## src/rtl/uart_pkt_pkg.sv

```systemverilog
// uart_pkt_pkg
// Shared definitions for the UART packet receiver:
//   CLK_FREQ / UART_BPS / PKT_LEN : default configuration values
//   uart_rx_state_t               : byte-level receive FSM states
//   uart_byte_t                   : one received byte
package uart_pkt_pkg;

  localparam int CLK_FREQ = 50_000_000;
  localparam int UART_BPS = 115_200;
  localparam int PKT_LEN  = 8;

  typedef enum logic [1:0] {
    IDLE,
    START,
    DATA,
    STOP
  } uart_rx_state_t;

  typedef logic [7:0] uart_byte_t;

endpackage

```

## src/rtl/uart_byte_rx.sv

```systemverilog
// uart_byte_rx
// 8N1 byte deserialiser: 2-FF synchroniser plus edge register, bit-period
// counter and the IDLE/START/DATA/STOP byte FSM.
// Ports:
//   clk_i          system clock, rising edge
//   rst_n_i        asynchronous active-low reset
//   rxd_i          raw serial line (idle high, asynchronous to clk_i)
//   idle_o         FSM is in IDLE (only present with UART_PKT_TIMEOUT_EN)
//   byte_valid_o   one-cycle strobe: byte_data_o holds a correctly framed byte
//   byte_data_o    last received byte, LSB received first
// Configuration macro: UART_PKT_TIMEOUT_EN adds the idle_o port.
module uart_byte_rx #(
  parameter int BPS_CNT = 434
) (
  input  logic       clk_i,
  input  logic       rst_n_i,
  input  logic       rxd_i,
`ifdef UART_PKT_TIMEOUT_EN
  output logic       idle_o,
`endif
  output logic       byte_valid_o,
  output logic [7:0] byte_data_o
);
  import uart_pkt_pkg::*;

  localparam int CNT_W = (BPS_CNT > 2) ? $clog2(BPS_CNT) : 1;
  localparam logic [CNT_W-1:0] CNT_MAX = CNT_W'(BPS_CNT - 1);
  localparam logic [CNT_W-1:0] CNT_MID = CNT_W'(BPS_CNT / 2);

  logic             rxd_s1_q, rxd_s2_q, rxd_s3_q;
  logic             fall_edge;
  logic             mid_bit;
  uart_rx_state_t   state_q, state_d;
  logic [CNT_W-1:0] cnt_q, cnt_d;
  logic [2:0]       bit_idx_q, bit_idx_d;
  uart_byte_t       shift_q, shift_d;
  logic             frame_err_q, frame_err_d;
  logic             valid_q, valid_d;

  // Synchroniser resets to the idle (high) line level so that reset release
  // never looks like a start edge.
  always_ff @(posedge clk_i or negedge rst_n_i) begin
    if (!rst_n_i) begin
      rxd_s1_q <= 1'b1;
      rxd_s2_q <= 1'b1;
      rxd_s3_q <= 1'b1;
    end else begin
      rxd_s1_q <= rxd_i;
      rxd_s2_q <= rxd_s1_q;
      rxd_s3_q <= rxd_s2_q;
    end
  end

  assign fall_edge = rxd_s3_q & ~rxd_s2_q;
  assign mid_bit   = (cnt_q == CNT_MID);

  always_ff @(posedge clk_i or negedge rst_n_i) begin
    if (!rst_n_i) begin
      state_q     <= IDLE;
      cnt_q       <= '0;
      bit_idx_q   <= '0;
      shift_q     <= '0;
      frame_err_q <= 1'b0;
      valid_q     <= 1'b0;
    end else begin
      state_q     <= state_d;
      cnt_q       <= cnt_d;
      bit_idx_q   <= bit_idx_d;
      shift_q     <= shift_d;
      frame_err_q <= frame_err_d;
      valid_q     <= valid_d;
    end
  end

  always_comb begin
    state_d     = state_q;
    bit_idx_d   = bit_idx_q;
    shift_d     = shift_q;
    frame_err_d = frame_err_q;
    valid_d     = 1'b0;

    // The counter free-runs through a whole frame; because START hands over
    // to DATA at the mid count without reloading, every later mid count lands
    // in the middle of the following bit.
    if (state_q == IDLE) begin
      cnt_d = '0;
    end else if (cnt_q == CNT_MAX) begin
      cnt_d = '0;
    end else begin
      cnt_d = cnt_q + 1'b1;
    end

    unique case (state_q)
      IDLE: begin
        frame_err_d = 1'b0;
        if (fall_edge) begin
          state_d = START;
        end
      end
      START: begin
        if (mid_bit) begin
          if (!rxd_s2_q) begin
            state_d   = DATA;
            bit_idx_d = '0;
          end else begin
            state_d = IDLE;  // short low glitch, not a start bit
          end
        end
      end
      DATA: begin
        if (mid_bit) begin
          shift_d   = {rxd_s2_q, shift_q[7:1]};
          bit_idx_d = bit_idx_q + 1'b1;
          if (bit_idx_q == 3'd7) begin
            state_d = STOP;
          end
        end
      end
      STOP: begin
        if (frame_err_q) begin
          // Bad stop bit: hold off until the line is idle again.
          if (rxd_s2_q) begin
            state_d     = IDLE;
            frame_err_d = 1'b0;
          end
        end else if (mid_bit) begin
          if (rxd_s2_q) begin
            valid_d = 1'b1;
            state_d = IDLE;  // leaves half a stop bit to catch the next start
          end else begin
            frame_err_d = 1'b1;
          end
        end
      end
      default: state_d = IDLE;
    endcase
  end

`ifdef UART_PKT_TIMEOUT_EN
  assign idle_o = (state_q == IDLE);
`endif
  assign byte_valid_o = valid_q;
  assign byte_data_o  = shift_q;

endmodule

```

## src/rtl/uart_pkt_rx.sv

```systemverilog
// uart_pkt_rx
// Fixed-length UART packet receiver. Collects PKT_LEN consecutive valid
// bytes from uart_byte_rx and presents them in parallel with a one-cycle
// packet_done strobe. Outputs hold until the next complete packet.
// Ports:
//   clk                     system clock, rising edge
//   rst_n                   asynchronous active-low reset
//   uart_rxd                serial input, idle high
//   packet_done             one-cycle pulse when uart_data* are updated
//   uart_data0..uart_data7  packet bytes, uart_data0 received first
// Configuration macro: UART_PKT_TIMEOUT_EN drops a partial packet after
// TIMEOUT_BITS bit periods of idle line between bytes.
module uart_pkt_rx #(
  parameter int CLK_FREQ     = uart_pkt_pkg::CLK_FREQ,
  parameter int UART_BPS     = uart_pkt_pkg::UART_BPS,
  parameter int PKT_LEN      = uart_pkt_pkg::PKT_LEN,
  parameter int TIMEOUT_BITS = 20
) (
  input  logic       clk,
  input  logic       rst_n,
  input  logic       uart_rxd,
  output logic       packet_done,
  output logic [7:0] uart_data0,
  output logic [7:0] uart_data1,
  output logic [7:0] uart_data2,
  output logic [7:0] uart_data3,
  output logic [7:0] uart_data4,
  output logic [7:0] uart_data5,
  output logic [7:0] uart_data6,
  output logic [7:0] uart_data7
);
  import uart_pkt_pkg::*;

  localparam int BPS_CNT = CLK_FREQ / UART_BPS;
  localparam int IDX_W   = (PKT_LEN > 1) ? $clog2(PKT_LEN) : 1;
  localparam logic [IDX_W-1:0] IDX_LAST = IDX_W'(PKT_LEN - 1);

  // The output port set is fixed at eight bytes.
  if (PKT_LEN < 2 || PKT_LEN > 8 || TIMEOUT_BITS < 1) begin : g_bad_cfg
    $error("uart_pkt_rx: PKT_LEN must be 2..8 and TIMEOUT_BITS >= 1");
  end

  logic                  byte_valid;
  uart_byte_t            byte_data;
  logic [IDX_W-1:0]      idx_q, idx_d;
  uart_byte_t [7:0]      pkt_buf_q, pkt_buf_d;
  uart_byte_t [7:0]      data_q, data_d;
  logic                  done_q, done_d;

`ifdef UART_PKT_TIMEOUT_EN
  localparam int TO_LIMIT = TIMEOUT_BITS * BPS_CNT;
  localparam int TO_W     = $clog2(TO_LIMIT + 1);
  localparam logic [TO_W-1:0] TO_LAST = TO_W'(TO_LIMIT - 1);

  logic            rx_idle;
  logic [TO_W-1:0] idle_cnt_q, idle_cnt_d;
  logic            timeout_hit;
`endif

  uart_byte_rx #(
    .BPS_CNT(BPS_CNT)
  ) u_byte_rx (
    .clk_i        (clk),
    .rst_n_i      (rst_n),
    .rxd_i        (uart_rxd),
`ifdef UART_PKT_TIMEOUT_EN
    .idle_o       (rx_idle),
`endif
    .byte_valid_o (byte_valid),
    .byte_data_o  (byte_data)
  );

`ifdef UART_PKT_TIMEOUT_EN
  // Counts idle cycles only between bytes of a partially received packet.
  always_comb begin
    idle_cnt_d  = '0;
    timeout_hit = 1'b0;
    if (rx_idle && (idx_q != '0) && !byte_valid) begin
      if (idle_cnt_q == TO_LAST) begin
        timeout_hit = 1'b1;
      end else begin
        idle_cnt_d = idle_cnt_q + 1'b1;
      end
    end
  end

  always_ff @(posedge clk or negedge rst_n) begin
    if (!rst_n) begin
      idle_cnt_q <= '0;
    end else begin
      idle_cnt_q <= idle_cnt_d;
    end
  end
`endif

  always_comb begin
    idx_d     = idx_q;
    pkt_buf_d = pkt_buf_q;
    data_d    = data_q;
    done_d    = 1'b0;

    if (byte_valid) begin
      if (idx_q == IDX_LAST) begin
        // Last byte goes straight to the output alongside the buffered ones.
        data_d        = pkt_buf_q;
        data_d[idx_q] = byte_data;
        done_d        = 1'b1;
        idx_d         = '0;
      end else begin
        pkt_buf_d[idx_q] = byte_data;
        idx_d            = idx_q + 1'b1;
      end
    end
`ifdef UART_PKT_TIMEOUT_EN
    else if (timeout_hit) begin
      idx_d = '0;
    end
`endif
  end

  always_ff @(posedge clk or negedge rst_n) begin
    if (!rst_n) begin
      idx_q     <= '0;
      pkt_buf_q <= '0;
      data_q    <= '0;
      done_q    <= 1'b0;
    end else begin
      idx_q     <= idx_d;
      pkt_buf_q <= pkt_buf_d;
      data_q    <= data_d;
      done_q    <= done_d;
    end
  end

  assign packet_done = done_q;
  assign uart_data0  = data_q[0];
  assign uart_data1  = data_q[1];
  assign uart_data2  = data_q[2];
  assign uart_data3  = data_q[3];
  assign uart_data4  = data_q[4];
  assign uart_data5  = data_q[5];
  assign uart_data6  = data_q[6];
  assign uart_data7  = data_q[7];

endmodule

```

## config.mk

```make
export PLATFORM = ihp-sg13g2
export DESIGN_NAME = uart_pkt_rx
export DESIGN_NICKNAME = d
export VERILOG_FILES = /design/src/rtl/uart_pkt_pkg.sv /design/src/rtl/uart_byte_rx.sv /design/src/rtl/uart_pkt_rx.sv
export SDC_FILE = /design/constraint.sdc
export NUM_CORES = 1
export LEC_CHECK = 0
export BUFFER_PORTS_ARGS = -buffer_cell sg13g2_buf_2
export CAP_MARGIN = 10
export CORE_MARGIN = 30
export CORE_UTILIZATION = 50
export CTS_BUF_LIST = sg13g2_buf_8
export DETAILED_ROUTE_END_ITERATION = 8
export PLACE_DENSITY_LB_ADDON = 0.1
export RECOVER_POWER = 100
export SETUP_SLACK_MARGIN = 0.1
export SYNTH_ARGS = -nofsm -noshare
export SYNTH_HDL_FRONTEND = slang
export SYNTH_SLANG_ARGS = --single-unit
```

## constraint.sdc

```tcl
create_clock -name clk -period 1.15 [get_ports clk]
set_input_delay 0.23 -clock clk [delete_from_list [all_inputs] [get_ports clk]]
set_output_delay 0.23 -clock clk [all_outputs]
set_load 0.05 [all_outputs]
```

# == After elaboration in Yosys (flattened, before gate mapping) ==
# Index checks and enable logic that the tools add are counted.
# word_totals
output_inout_bits,65
elab_cells,86
reg_bits,159
input_bits,3
# op_classes
add_sub_neg,3
muxes,29
bitwise_logic,3
n_eq_ne,13
reduce_logical,9
order_cmp,2
# ops
op,count
bitwise mux 64 bit,1
demux 8 bit (select 3 bit),1
two-way mux 9 bit,2
two-way mux 2 bit,8
two-way mux 3 bit,4
adder 9 x 1 -> 9 bit (second input constant),1
equality test 9 x 8 -> 1 bit (second input constant),1
equality test 9 bit (second input constant),1
two-way mux 1 bit,9
two-way mux 8 bit,1
inequality test 2 x 1 -> 1 bit (second input constant),4
one-hot mux 2 bit (4 select lines),1
adder 3 x 1 -> 3 bit (second input constant),2
equality test 3 bit (second input constant),2
one-hot mux 3 bit (2 select lines),1
AND reduction 2 bit,3
AND reduction 5 bit,1
equality test 2 bit (second input constant),2
< comparator 3 x 4 -> 1 bit (second input constant),1
AND reduction 4 bit,1
nonzero test 2 bit,2
greater-or-equal comparator 3 x 1 -> 1 bit (second input constant),1
inequality test 3 x 1 -> 1 bit (second input constant),1
equality test 2 x 1 -> 1 bit (second input constant),1
6 further kinds,7

# == Longest topological paths before layout ==
# Gate-level depths: netlist (run 1).
# logic_depth
ltp_word,5
ltp_mapped,7
depth_no_buf,5

# == Hierarchy ==
# From an unflattened synthesis (run 1), not the netlist that was laid out.
# hier_totals
hier_cells,392
hier_area_um2,10846.4
# modules_own_cells
module,cells_per_inst,seq_area_each_um2,area_each_um2,instances
uart_pkt_rx,274,6074.6,8574.9,1
uart_byte_rx,118,1322.7,2271.6,1

# == Worst setup path before layout (run 1) ==
# No wires, ideal clock.
# synth_timing
path_kind,reg-to-reg
from,register u_byte_rx.cnt_q[0]
to,register u_byte_rx.cnt_q[8]
setup_slack_ps,161
path_stages_with_launch,8
required_time_ps,1028
setup_ps,122
arrival_ps,867
path_cell_list,dfrbpq_1 -> buf_8 -> and4_2 -> buf_2 -> and4_1 -> nand2_1 -> xor2_1 -> nor2_1
# synth_via
elab_chain_len,3
# synth_lines
item,line,rtl
start: declaration,uart_byte_rx.sv:34,"logic [CNT_W-1:0] cnt_q, cnt_d;"
start signal: assignment,uart_byte_rx.sv:67,cnt_q <= cnt_d;
adder 9 x 1 -> 9 bit / equality test 9 bit (equally long branches),"uart_byte_rx.sv:90, uart_byte_rx.sv:87",
two-way mux 9 bit (*),uart_byte_rx.sv:87,end else if (cnt_q == CNT_MAX) begin
two-way mux 9 bit (*),uart_byte_rx.sv:85,if (state_q == IDLE) begin
via u_byte_rx.cnt_d[8],uart_byte_rx.sv:34,
# The timed path passes the listed nets; every way through them passes the cells marked *.
# A chain may end at the register's enable or synchronous reset.

# == Worst setup path after layout (run 1) ==
# layout_timing
from,register u_byte_rx.cnt_q[2]
to,register u_byte_rx.shift_q[1] (netlist: u_byte_rx.byte_data_o[1])
# layout_via
elab_chain_len,2
# layout_lines
item,line,rtl
equality test 9 x 8 -> 1 bit,uart_byte_rx.sv:55,assign mid_bit = (cnt_q == CNT_MID);
AND reduction 2 bit (no line),--,
end signal: assignment,uart_byte_rx.sv:69,shift_q <= shift_d;
end: declaration,uart_byte_rx.sv:36,"uart_byte_t shift_q, shift_d;"
# Every way passes these cells.

==> summary.md, run 1 <==
| Metric | Value |
|---|---|
| Non-filler cells in the finished layout | 560 |
| Average size of a mapped cell | 27.2 µm² |
| Clock-pin slew on the worst setup and hold paths | 20 ps |
| Crit Path Category | flop to flop |
| Clock Sinks | 151 |
| Tapcells | 0 |
| Failing checks | fanout limit |
| Worst-margin pin slew | 271 ps |
| Skew final | 8.10 ps |
| Distinct cells, synth | 30 |
| Final TNS setup | 0 ps |
| Place WS | 84.2 ps |
| Slew HR | 0.892 |
| WP data required | 1330 ps |
| Seq cells post-synth | 151 |
| Share of cells above drive strength 1 | 0.129 |
| Port bufs | 67 |
| MaxCap Viol Count | 0 |
| Wire length on Metal3 | 7970 µm |
| Simple-Gate Fraction of Synth Area | 0.0549 |
| 1st-pass router iterations | 4 |
| Global route total overflow | 0 |
| Slew Viols, Final | 0 |
| GPL Wtd Cong | 0.491 |
| Htree depth | 5 |
| Logic pwr share | 0.024 |
| Post-detail-place hpwl | 12800 µm |
| Global-route wire length before repair | 26900 µm |
| Final period util | 0.902 |
| Die X | 208 µm |
| Fmax | 964 MHz |
| Crit path time final | 1040 ps |
| CP max FO | 8 |
| Vias in the first global route | 3796 |
| CP endpoint kind | flop |
| Pin count of the biggest net entering global routing | 17 |
| Max VDD drop | 0.00604 V |
| CP Launch Type | flop |
| Final core utilization | 0.592 |
| Antenna violations before repair | 0 |
| Root buf cell | buf_8 |
| TritonCTS clock tree | built |
| Core box area | 21700 µm² |
| Syn nets | 405 |
| Die Area | 43200 µm² |
| Metal2 wire length | 9670 µm |
| Multiplexer share of the synthesized area | 0.211 |
| Sequential share of power | 0.596 |
| Nets@finish | 556 |
| Placed insts | 498 |
| Final-report hold violation count | 0 |
| Power density over cell area | 966 nW/µm² |
| Post-Syn Area | 10900 µm² |
| # rows | 39 |
| # diodes | 0 |
| CTS Buf Count | 49 |
| Synth warn | 1 |
| DRC | 0 |
| CP arrival | 1220 ps |
| Seq/Total Area, Yosys | 0.677 |
| Total wire length | 17800 µm |
| Die extent in y | 208 µm |
| Ports | 68 |
| Static Leak | 642 nW |
| Routed Antenna Nets | 0 |
| Detailed Route Iter0 Violations | 118 |
| Net Sw Frac | 0.150 |
| RSZ-0062 raised after global routing | true |
| GRT Overall Usage | 0.0564 |
| Drt via density | 6.06 |
| # setup viols final | 0 |
| Total Power | 12.4 mW |
| Starting Density | 0.503 |
| Flop2flop setup slack | 110 ps |
| Largest family of logic cells by synthesized area | multiplexers |
| Complex-gate fraction of the synthesized area | 0.0105 |
| Hold Buf Count CTS | 0 |
| Net Switching | 1.86 mW |
| Avg WL per Cell | 31.7 µm |
| Area delta synth->final | 17.6% |
| Setup ws final | 112 ps |
| CTS Buffer Depth | 3 |
| XOR/XNOR Fraction of Synth Area | 0.0146 |
| Outcome | finished with violations |
| Int Pwr | 10.6 mW |
| Total length of routed Metal4 wires | 115 µm |
| Clk Latency, worst-skew pair | 300 ps |
| Power share of the clock group | 0.380 |
| Routed via count | 3396 |
| Max-fanout violation count | 1 |
| Hold WC Path Type | input port to flop |
| Cells after synthesis | 402 |
[cells by family (layout without fill, tap and decap cells)]
logic type / Yosys count / after routing
AND/OR/NAND/NOR: 65 / 65
AO/OA/AOI/OAI: 11 / 11
XOR/XNOR: 11 / 11
buffers and inverters: 37 / 195
flip-flops: 151 / 151
multiplexers: 127 / 127
[power by group through the flow]
stage	Combinational [mW]	Clock, mW	Sequential, mW
2_1_floorplan	0.195	0	7.41
3_3_place_gp	0.286	0	7.44
3_5_place_dp	0.299	0	7.45
4_1_cts	0.301	4.76	7.39
5_1_grt	0.340	4.99	7.40
6_report	0.303	4.71	7.40
[cells in the mapped netlist]
master    instances  area share
inv_1             5      0.0025
and4_1            4      0.0053
mux2_1          127        0.21
nand2b_1          5      0.0041
buf_2            13       0.011
o21ai_1           3      0.0025
nand2b_2          1      0.0013
nand4_1           5      0.0050
xnor2_1           5      0.0066
a21o_1            1      0.0012
nor3_2            1      0.0015
and4_2            1      0.0015
and3_1            1      0.0012
nor2_2            1      0.0010
nand2_1          12      0.0080
nand3b_1          1      0.0012
buf_8             1      0.0022
buf_4             8       0.011
buf_1            10      0.0066
nor4_1            2      0.0020
a221oi_1          2      0.0027
and2_1            1     0.00083
or2_1             1     0.00083
nand3_1           5      0.0041
a21oi_1           5      0.0041
xor2_1            6      0.0080
nor2_1           17       0.011
nor3_1            5      0.0041
dfrbpq_1        151        0.68
nor2b_1           2      0.0017
[layout make-up]
cell class,instances,area [µm²]
Clock buffer,49,1160
Clock inverter,9,49.0
Fill cell,1074,8870
Inverter,5,27.2
Multi-Input combinational cell,214,3190
Sequential cell,151,7410
Timing Repair Buffer,132,1030
[placed cells by master (no fill, tap or decap), drive strengths merged]
cell and n:
dfrbpq 151, nand3 5, inv 14, buf 181
xnor2 5, or2 1, o21ai 3, a21o 1
nand4 5, xor2 6, nand3b 1, nor4 2
nand2b 6, nor2b 2, mux2 127, and2 1
and4 5, nand2 12, a221oi 2, and3 1
nor3 6, a21oi 5, nor2 18
[sequential cells by signal, summed over array words and instances (netlist names), 3 cells and up]
name,count
uart_data5,8
u_byte_rx.cnt_q,9
uart_data3,8
u_byte_rx.bit_idx_q,3
uart_data4,8
uart_data2,8
idx_q,3
pkt_buf_q,56
uart_data7,8
uart_data0,8
uart_data1,8
uart_data6,8
u_byte_rx.byte_data_o,8
[routing by layer]
| metal | part of all wire | up-vias | track usage |
|---|---|---|---|
| Metal5 | 0 | - | 0 |
| Metal1 | - | 1836 | - |
| Metal3 | 0.45 | 19 | 0.0942 |
| Metal2 | 0.54 | 1541 | 0.136 |
| Metal4 | 0.0065 | 0 | 0 |
[what timing repair did]
action,CTS,global route
endpoints found under the setup margin,9,71
pin swaps,0,5
resized for setup,3,14
cloned,0,0
setup buffers,0,4
[worst paths after layout]
path	start	endpoint	cells after the start
setup / recovery	u_byte_rx.cnt_q[2]$_DFF_PN0_	u_byte_rx.byte_data_o[1]$_DFFE_PN0P_	5
hold / removal	uart_rxd	u_byte_rx.rxd_s1_q$_DFF_PN1_	2
setup reg to reg	u_byte_rx.cnt_q[2]$_DFF_PN0_	u_byte_rx.byte_data_o[1]$_DFFE_PN0P_	5
hold reg to reg	u_byte_rx.rxd_s1_q$_DFF_PN1_	u_byte_rx.rxd_s2_q$_DFF_PN1_	0
max in group asynchronous	rst_n	idx_q[1]$_DFFE_PN0P_	3
min in group asynchronous	rst_n	pkt_buf_q[33]$_DFFE_PN0P_	2
[worst max-delay path: stages, from the launching register on]
cell and delay (ps):
dfrbpq_1 190, nor2_2 70, nand4_1 200, nor3_2 160
buf_8 130, mux2_1 150
[per-stage QoR]
step / hold WS [ps] / instance area, µm²
floorplan: 184 / 10900
global placement: 189 / 11700
detailed placement: 186 / 11700
CTS: 30.1 / 12900
global route: 27.6 / 12900
finish: 41.2 / 12900
(Power assumes the default switching activity.)
==> run 2: changes to the inputs <==
Settings changed: BUFFER_PORTS_ARGS -buffer_cell sg13g2_buf_2 to -buffer_cell sg13g2_buf_1, SYNTH_HIERARCHICAL from default to 1.
Clock period 1.15 ns to 1.3 ns, I/O delays scaled along.
==> summary.md, run 2 <==
| Metric | Value |
|---|---|
| Clock-pin slew on the worst setup and hold paths | 30 ps (about the same) |
| Global-route wire length before repair | 27600 µm (+2.6%) |
| Yosys top cell area share | 0.682 (+0.00543) |
| CTS Buffer Depth | 3 (unchanged) |
| Slew HR | 0.870 (-0.0217) |
| Crit path time final | 1230 ps (+193 ps) |
| RSZ-0062 raised after global routing | false |
| GPL Wtd Cong | 0.507 (+3.3%) |
| Placed insts | 504 (+1.2%) |
| CP max FO | 4 (-4) |
| Slowest-stage cell, CP | nor4_2 |
| Place WS | 167 ps (+83.2 ps) |
| Synth Flop Type | dfrbpq_1 |
| Vias in the first global route | 3830 (+0.90%) |
| Power density over cell area | 849 nW/µm² (-12%) |
| Global route total overflow | 0 (unchanged) |
| Largest register FFs | 56 (unchanged) |
| Failing checks | fanout limit |
| Metal3 Resource Use GR | 0.0931 (-0.00104) |
| Starting Density | 0.514 (+0.0108) |
| Synth top cells by count | dfrbpq_1 (151), mux2_1 (126), nor2_1 (17) |
| Metal4 track demand over resource | 0.000515 (+0.000515) |
| Post-synth top area cell | dfrbpq_1 |
| Worst-path cell chain | nand2_1 > nor4_2 > nand3_1 > buf_4 > buf_1 > buf_1 > nor2b_1 > nor3_1 |
| CP arrival | 1410 ps (+190 ps) |
| Max-fanout violation count | 1 (unchanged) |
| Logic pwr share | 0.021 (-0.003) |
| Non-filler cells in the finished layout | 567 (+1.3%) |
| Largest cells by area after synthesis | dfrbpq_1 (68%), mux2_1 (21%), nor2_1 (1.1%), buf_4 (0.94%), xnor2_1 (0.80%) |
| Share of cells above drive strength 1 | 0.120 (-0.00864) |
| Detailed Route Iter0 Violations | 162 (+37%) |
| Top reg by flops | pkt_buf_q |
| Clk Latency, worst-skew pair | 300 ps (about the same) |
| Final-report hold violation count | 0 (unchanged) |
| Metal2 Usage GRT | 0.141 (+0.00543) |
| Die Area | 43000 µm² (-0.57%) |
| Port bufs | 67 (unchanged) |
| Worst-margin pin slew | 325 ps (+54.3 ps) |
| Max VDD drop | 0.00745 V (+23%) |
| Outcome | finished with violations |
| Antenna violations before repair | 0 (unchanged) |
| Area delta synth->final | 18.7% |
| CP max stage delay | 230 ps (+30 ps) |
| Int Pwr | 9.29 mW (-12%) |
| Syn nets | 395 (-2.5%) |
| DRC | 0 (unchanged) |
| Sequential share of power | 0.596 (about the same) |
| Final period util | 0.947 (+0.0447) |
| Setup ws final | 68.8 ps (-43.4 ps) |
| Cells after synthesis | 392 (-2.5%) |
| Final core utilization | 0.610 (+0.0187) |
| Final TNS setup | 0 ps (unchanged) |
| Tapcells | 0 (unchanged) |
| Htree depth | 5 (unchanged) |
| Crit Path Category | flop to flop |
| Net Switching | 1.64 mW (-12%) |
| WP data required | 1480 ps (+150 ps) |
| Drt via density | 6.21 (+2.4%) |
| Filler cell count in the final layout | 990 (-7.8%) |
| Nets@finish | 563 (+1.3%) |
| Net Sw Frac | 0.150 (+0.000344) |
| Cell with the most instances after synthesis | dfrbpq_1 |
| 1st-pass router iterations | 4 (unchanged) |
| Post-detail-place hpwl | 13200 µm (+3.5%) |
| Hold WC Path Type | input port to flop |
| Clock Sinks | 151 (unchanged) |
| Most common cell after layout, fill and taps aside | dfrbpq_1 |
| Ports | 68 (unchanged) |
| Placed Area | 11700 µm² (-0.16%) |
| Core box area | 21100 µm² (-2.9%) |
| MaxCap Viol Count | 0 (unchanged) |
| Total wire length | 18200 µm (+2.5%) |
| # diodes | 0 (unchanged) |
| Post-Syn Area | 10800 µm² (-0.80%) |
| Worst Hold Depth | 2 (unchanged) |
| Routed Antenna Nets | 0 (unchanged) |
| Average size of a mapped cell | 27.7 µm² (+1.7%) |
| Final Cell Area | 12900 µm² (+0.18%) |
| Die X | 207 µm (-0.28%) |
| Crit path top cell by count | buf_1 |
| Total Power | 10.9 mW (-12%) |
| Static Leak | 609 nW (-5.3%) |
| Largest regs | pkt_buf_q (56), u_byte_rx/cnt_q (9) |
| Seq cells post-synth | 151 (unchanged) |
| Avg WL per Cell | 32.1 µm (+1.2%) |
| CP Launch Type | flop |
| GRT Max-Usage Layer | Metal2 |
| Root buf cell | buf_8 |
| Skew final | 5.38 ps (-2.72 ps) |
| # setup viols final | 0 (unchanged) |
| CTS Buf Count | 49 (unchanged) |
| Synth warn | 4 (+3) |
| CP endpoint kind | flop |
| Worst R2R Path Depth | 8 (+3) |
| GRT Overall Usage | 0.0575 (+0.00103) |
| TritonCTS clock tree | built |
| Distinct cells, synth | 29 (-3.3%) |
| Routed via count | 3520 (+3.7%) |
| Final hold slack | 59.5 ps (+18.3 ps) |
| Slew Viols, Final | 0 (unchanged) |
| Die extent in y | 207 µm (-0.28%) |
| Most frequent cells in the layout | dfrbpq_1 (151), mux2_1 (126), buf_1 (123) |
| # rows | 38 (-2.6%) |
| Fmax | 812 MHz (-16%) |
| Pin count of the biggest net entering global routing | 17 (unchanged) |
| Seq/Total Area, Yosys | 0.682 (+0.00543) |
| Power share of the clock group | 0.383 (+0.003) |
==> run 2: metal layers <==
layer / routed length, µm / share of wire / vias up
Metal3: 8080 / 0.44 / 30
Metal2: 9940 / 0.55 / 1633
Metal1: - / - / 1857
Metal5: 0 / 0 / -
Metal4: 188 / 0.010 / 0
==> run 2: final timing paths <==
| kind | start | end | slack (ps) |
|---|---|---|---|
| worst max-delay path | u_byte_rx/cnt_q[3]$_DFF_PN0_ | u_byte_rx/bit_idx_q[1]$_DFFE_PN0P_ | 70 |
| worst min-delay path | uart_rxd | u_byte_rx/rxd_s1_q$_DFF_PN1_ | 60 |
| worst max register to register | u_byte_rx/cnt_q[3]$_DFF_PN0_ | u_byte_rx/bit_idx_q[1]$_DFFE_PN0P_ | 70 |
| worst min register to register | u_byte_rx/rxd_s1_q$_DFF_PN1_ | u_byte_rx/rxd_s2_q$_DFF_PN1_ | 200 |
| max in group asynchronous | rst_n | uart_data0[7]$_DFFE_PN0P_ | 400 |
| min in group asynchronous | rst_n | uart_data6[3]$_DFFE_PN0P_ | 350 |
==> run 2: cell families (layout without fill, tap and decap cells) <==
| logic type | count (synthesis) | count (layout) | share of synthesized area |
|---|---|---|---|
| xor+xnor | 11 | 11 | 0.0147 |
| simple gates | 66 | 66 | 0.0589 |
| compound gates | 15 | 15 | 0.0127 |
| flops | 151 | 151 | 0.682 |
| mux | 127 | 127 | 0.213 |
| buf+inv | 22 | 197 | 0.0191 |
==> run 2: area by class of cell <==
class | count | area, µm² | share of cell area
inverters | 8 | 47.2 | 0.00366
flip-flops and latches | 151 | 7400 | 0.574
clock buffers | 49 | 1160 | 0.0898
multi-input cells | 219 | 3230 | 0.251
repair buffers | 131 | 996 | 0.0774
clock inverters | 9 | 49.0 | 0.00380
==> run 2: power groups by stage <==
stage	sequential (mW)	combinational, mW	clock (mW)
2_1_floorplan	6.55	0.131	0
3_3_place_gp	6.55	0.239	0
3_5_place_dp	6.56	0.244	0
4_1_cts	6.51	0.250	4.22
5_1_grt	6.52	0.259	4.43
6_report	6.51	0.232	4.19
==> run 2: worst max-delay path: cells and delay by family, from the launching register on <==
kind                   cells  cell delay, ps
flip-flops                 1             220
AND/OR/NAND/NOR            5             630
buffers and inverters      3             260
==> run 2: timing repair <==
item / in CTS / in global routing
resized for setup: 0 / 1
setup buffers: 0 / 5
endpoints found under the setup margin: 0 / 8
hold buffers: 0 / 0
==> run 3: changes to the inputs <==
Settings changed: PLACE_DENSITY from default to 0.74, PLACE_DENSITY_LB_ADDON 0.1 to default.
==> summary.md, run 3 (same netlist as run 2, synthesis figures left out) <==
| Metric | Value |
|---|---|
| Post-detail-place hpwl | 13400 µm (+1.1%) |
| Most common cell after layout, fill and taps aside | dfrbpq_1 |
| Area delta synth->final | 18.4% |
| Metal2 wire length | 10100 µm (+1.9%) |
| Antenna violations before repair | 0 (unchanged) |
| Global route total overflow | 0 (unchanged) |
| Final period util | 0.905 (-0.0420) |
| Placed insts | 507 (+0.60%) |
| Skew final | 7.55 ps (+2.17 ps) |
| Global-route wire length before repair | 27800 µm (+0.97%) |
| # setup viols final | 0 (unchanged) |
| Most frequent cells in the layout | dfrbpq_1 (151), buf_1 (128), mux2_1 (126) |
| Power density over cell area | 852 nW/µm² (+0.41%) |
| Total Power | 10.9 mW (+0.12%) |
| Routed via count | 3578 (+1.6%) |
| Hold Buf Count CTS | 0 (unchanged) |
| Final-report hold violation count | 0 (unchanged) |
| MaxCap Viol Count | 0 (unchanged) |
| CP endpoint kind | flop |
| Max-fanout violation count | 1 (unchanged) |
| Crit Path Category | flop to flop |
| Slew HR | 0.863 (-0.00678) |
| Hold WC Path Type | input port to flop |
| Die extent in y | 207 µm (unchanged) |
| Detailed Route Iter0 Violations | 181 (+12%) |
| # rows | 38 (unchanged) |
| Drt via density | 6.30 (+1.5%) |
| Core box area | 21100 µm² (unchanged) |
| Die X | 207 µm (unchanged) |
| Wire length on Metal3 | 8090 µm (about the same) |
| Avg WL per Cell | 32.5 µm (+1.1%) |
| Nets@finish | 564 (+0.18%) |
| Total wire length | 18400 µm (+1.3%) |
| Top reg by flops | pkt_buf_q |
| Clock-pin slew on the worst setup and hold paths | 30 ps (about the same) |
| GRT Overall Usage | 0.0573 (-0.000136) |
| Largest regs | pkt_buf_q (56), u_byte_rx/cnt_q (9) |
| CTS Buf Count | 49 (unchanged) |
| Worst-margin pin slew | 342 ps (+17.0 ps) |
| Failing checks | fanout limit |
| Htree depth | 5 (unchanged) |
| CP arrival | 1350 ps (-60 ps) |
| # diodes | 0 (unchanged) |
| Vias in the first global route | 3783 (-1.2%) |
| CTS Buffer Depth | 3 (unchanged) |
| Pin count of the biggest net entering global routing | 17 (unchanged) |
| CP Launch Type | flop |
| Static Leak | 611 nW (+0.48%) |
| Crit path time final | 1180 ps (-54.6 ps) |
| Routed Antenna Nets | 0 (unchanged) |
| Largest register FFs | 56 (unchanged) |
| Filler cell count in the final layout | 969 (-2.1%) |
| RSZ-0062 raised after global routing | false |
| Max VDD drop | 0.00556 V (-25%) |
| GPL Wtd Cong | 0.505 (-0.49%) |
| Clk Latency, worst-skew pair | 300 ps (about the same) |
| Share of cells above drive strength 1 | 0.107 (-0.0125) |
| Root buf cell | buf_8 |
| Starting Density | 0.514 (unchanged) |
| Ports | 68 (unchanged) |
| CP max FO | 8 (+4) |
| Die Area | 43000 µm² (unchanged) |
| DRC | 0 (unchanged) |
| CTS-repair resized insts | 0 (unchanged) |
| Port bufs | 67 (unchanged) |
| Non-filler cells in the finished layout | 568 (+0.18%) |
| Slew Viols, Final | 0 (unchanged) |
| Total length of routed Metal4 wires | 230 µm (+22%) |
| TritonCTS clock tree | built |
| Fmax | 850 MHz (+4.6%) |
| Final TNS setup | 0 ps (unchanged) |
| Postcts setup bufs | 0 (unchanged) |
| 1st-pass router iterations | 4 (unchanged) |
| WP data required | 1480 ps (about the same) |
| Outcome | finished with violations |
| Clock Sinks | 151 (unchanged) |
| Tapcells | 0 (unchanged) |
[run 3: report_power, final]
| part | total (mW) | switching (mW) | internal [mW] |
|---|---|---|---|
| clock network | 4.20 | 1.42 | 2.77 |
| registers | 6.51 | 0.0802 | 6.43 |
| logic | 0.241 | 0.153 | 0.0876 |
| total | 10.9 | 1.65 | 9.29 |
[run 3: final cells by class]
| class | count | area [µm²] | share of cell area |
|---|---|---|---|
| flip-flops and latches | 151 | 7400 | 0.576 |
| clock buffers | 49 | 1160 | 0.0900 |
| inverters | 8 | 45.4 | 0.00353 |
| multi-input cells | 219 | 3220 | 0.251 |
| clock inverters | 9 | 49.0 | 0.00382 |
| repair buffers | 132 | 971 | 0.0756 |
[run 3: through the flow]
step | instance area (µm²) | hold slack, ps | setup WS (ps) | util
after floorplan | 10800 | 184 | 333 | -
after global placement | 11700 | 185 | 173 | 0.555
after detailed placement | 11700 | 191 | 145 | 0.555
after CTS | 12900 | 59.3 | 118 | 0.612
after global routing | 12800 | 52.2 | 56.4 | 0.609
final | 12800 | 72.3 | 123 | 0.609
[run 3: layer usage]
layer | vias up | part of all wire | GRT usage
Metal5 | - | 0 | 0
Metal4 | 0 | 0.012 | 0
Metal3 | 64 | 0.44 | 0.0914
Metal2 | 1645 | 0.55 | 0.143
Metal1 | 1869 | - | -
[run 3: final timing paths]
| path | startpoint | endpoint | slack (ps) | depth (start not counted) |
|---|---|---|---|---|
| setup / recovery | u_byte_rx/byte_valid_o$_DFF_PN0_ | pkt_buf_q[51]$_DFFE_PN0P_ | 120 | 4 |
| hold / removal | uart_rxd | u_byte_rx/rxd_s1_q$_DFF_PN1_ | 70 | 2 |
| setup reg to reg | u_byte_rx/byte_valid_o$_DFF_PN0_ | pkt_buf_q[51]$_DFFE_PN0P_ | 120 | 4 |
| hold reg to reg | u_byte_rx/rxd_s1_q$_DFF_PN1_ | u_byte_rx/rxd_s2_q$_DFF_PN1_ | 200 | 0 |
| max in group asynchronous | rst_n | pkt_buf_q[5]$_DFFE_PN0P_ | 370 | 4 |
| min in group asynchronous | rst_n | u_byte_rx/cnt_q[8]$_DFF_PN0_ | 340 | 2 |
[run 3: critical path: stages (launching register included)]
cell      delay (ps)
dfrbpq_1         240
nand2_1          130
nor3_1           200
buf_1            270
mux2_1           220
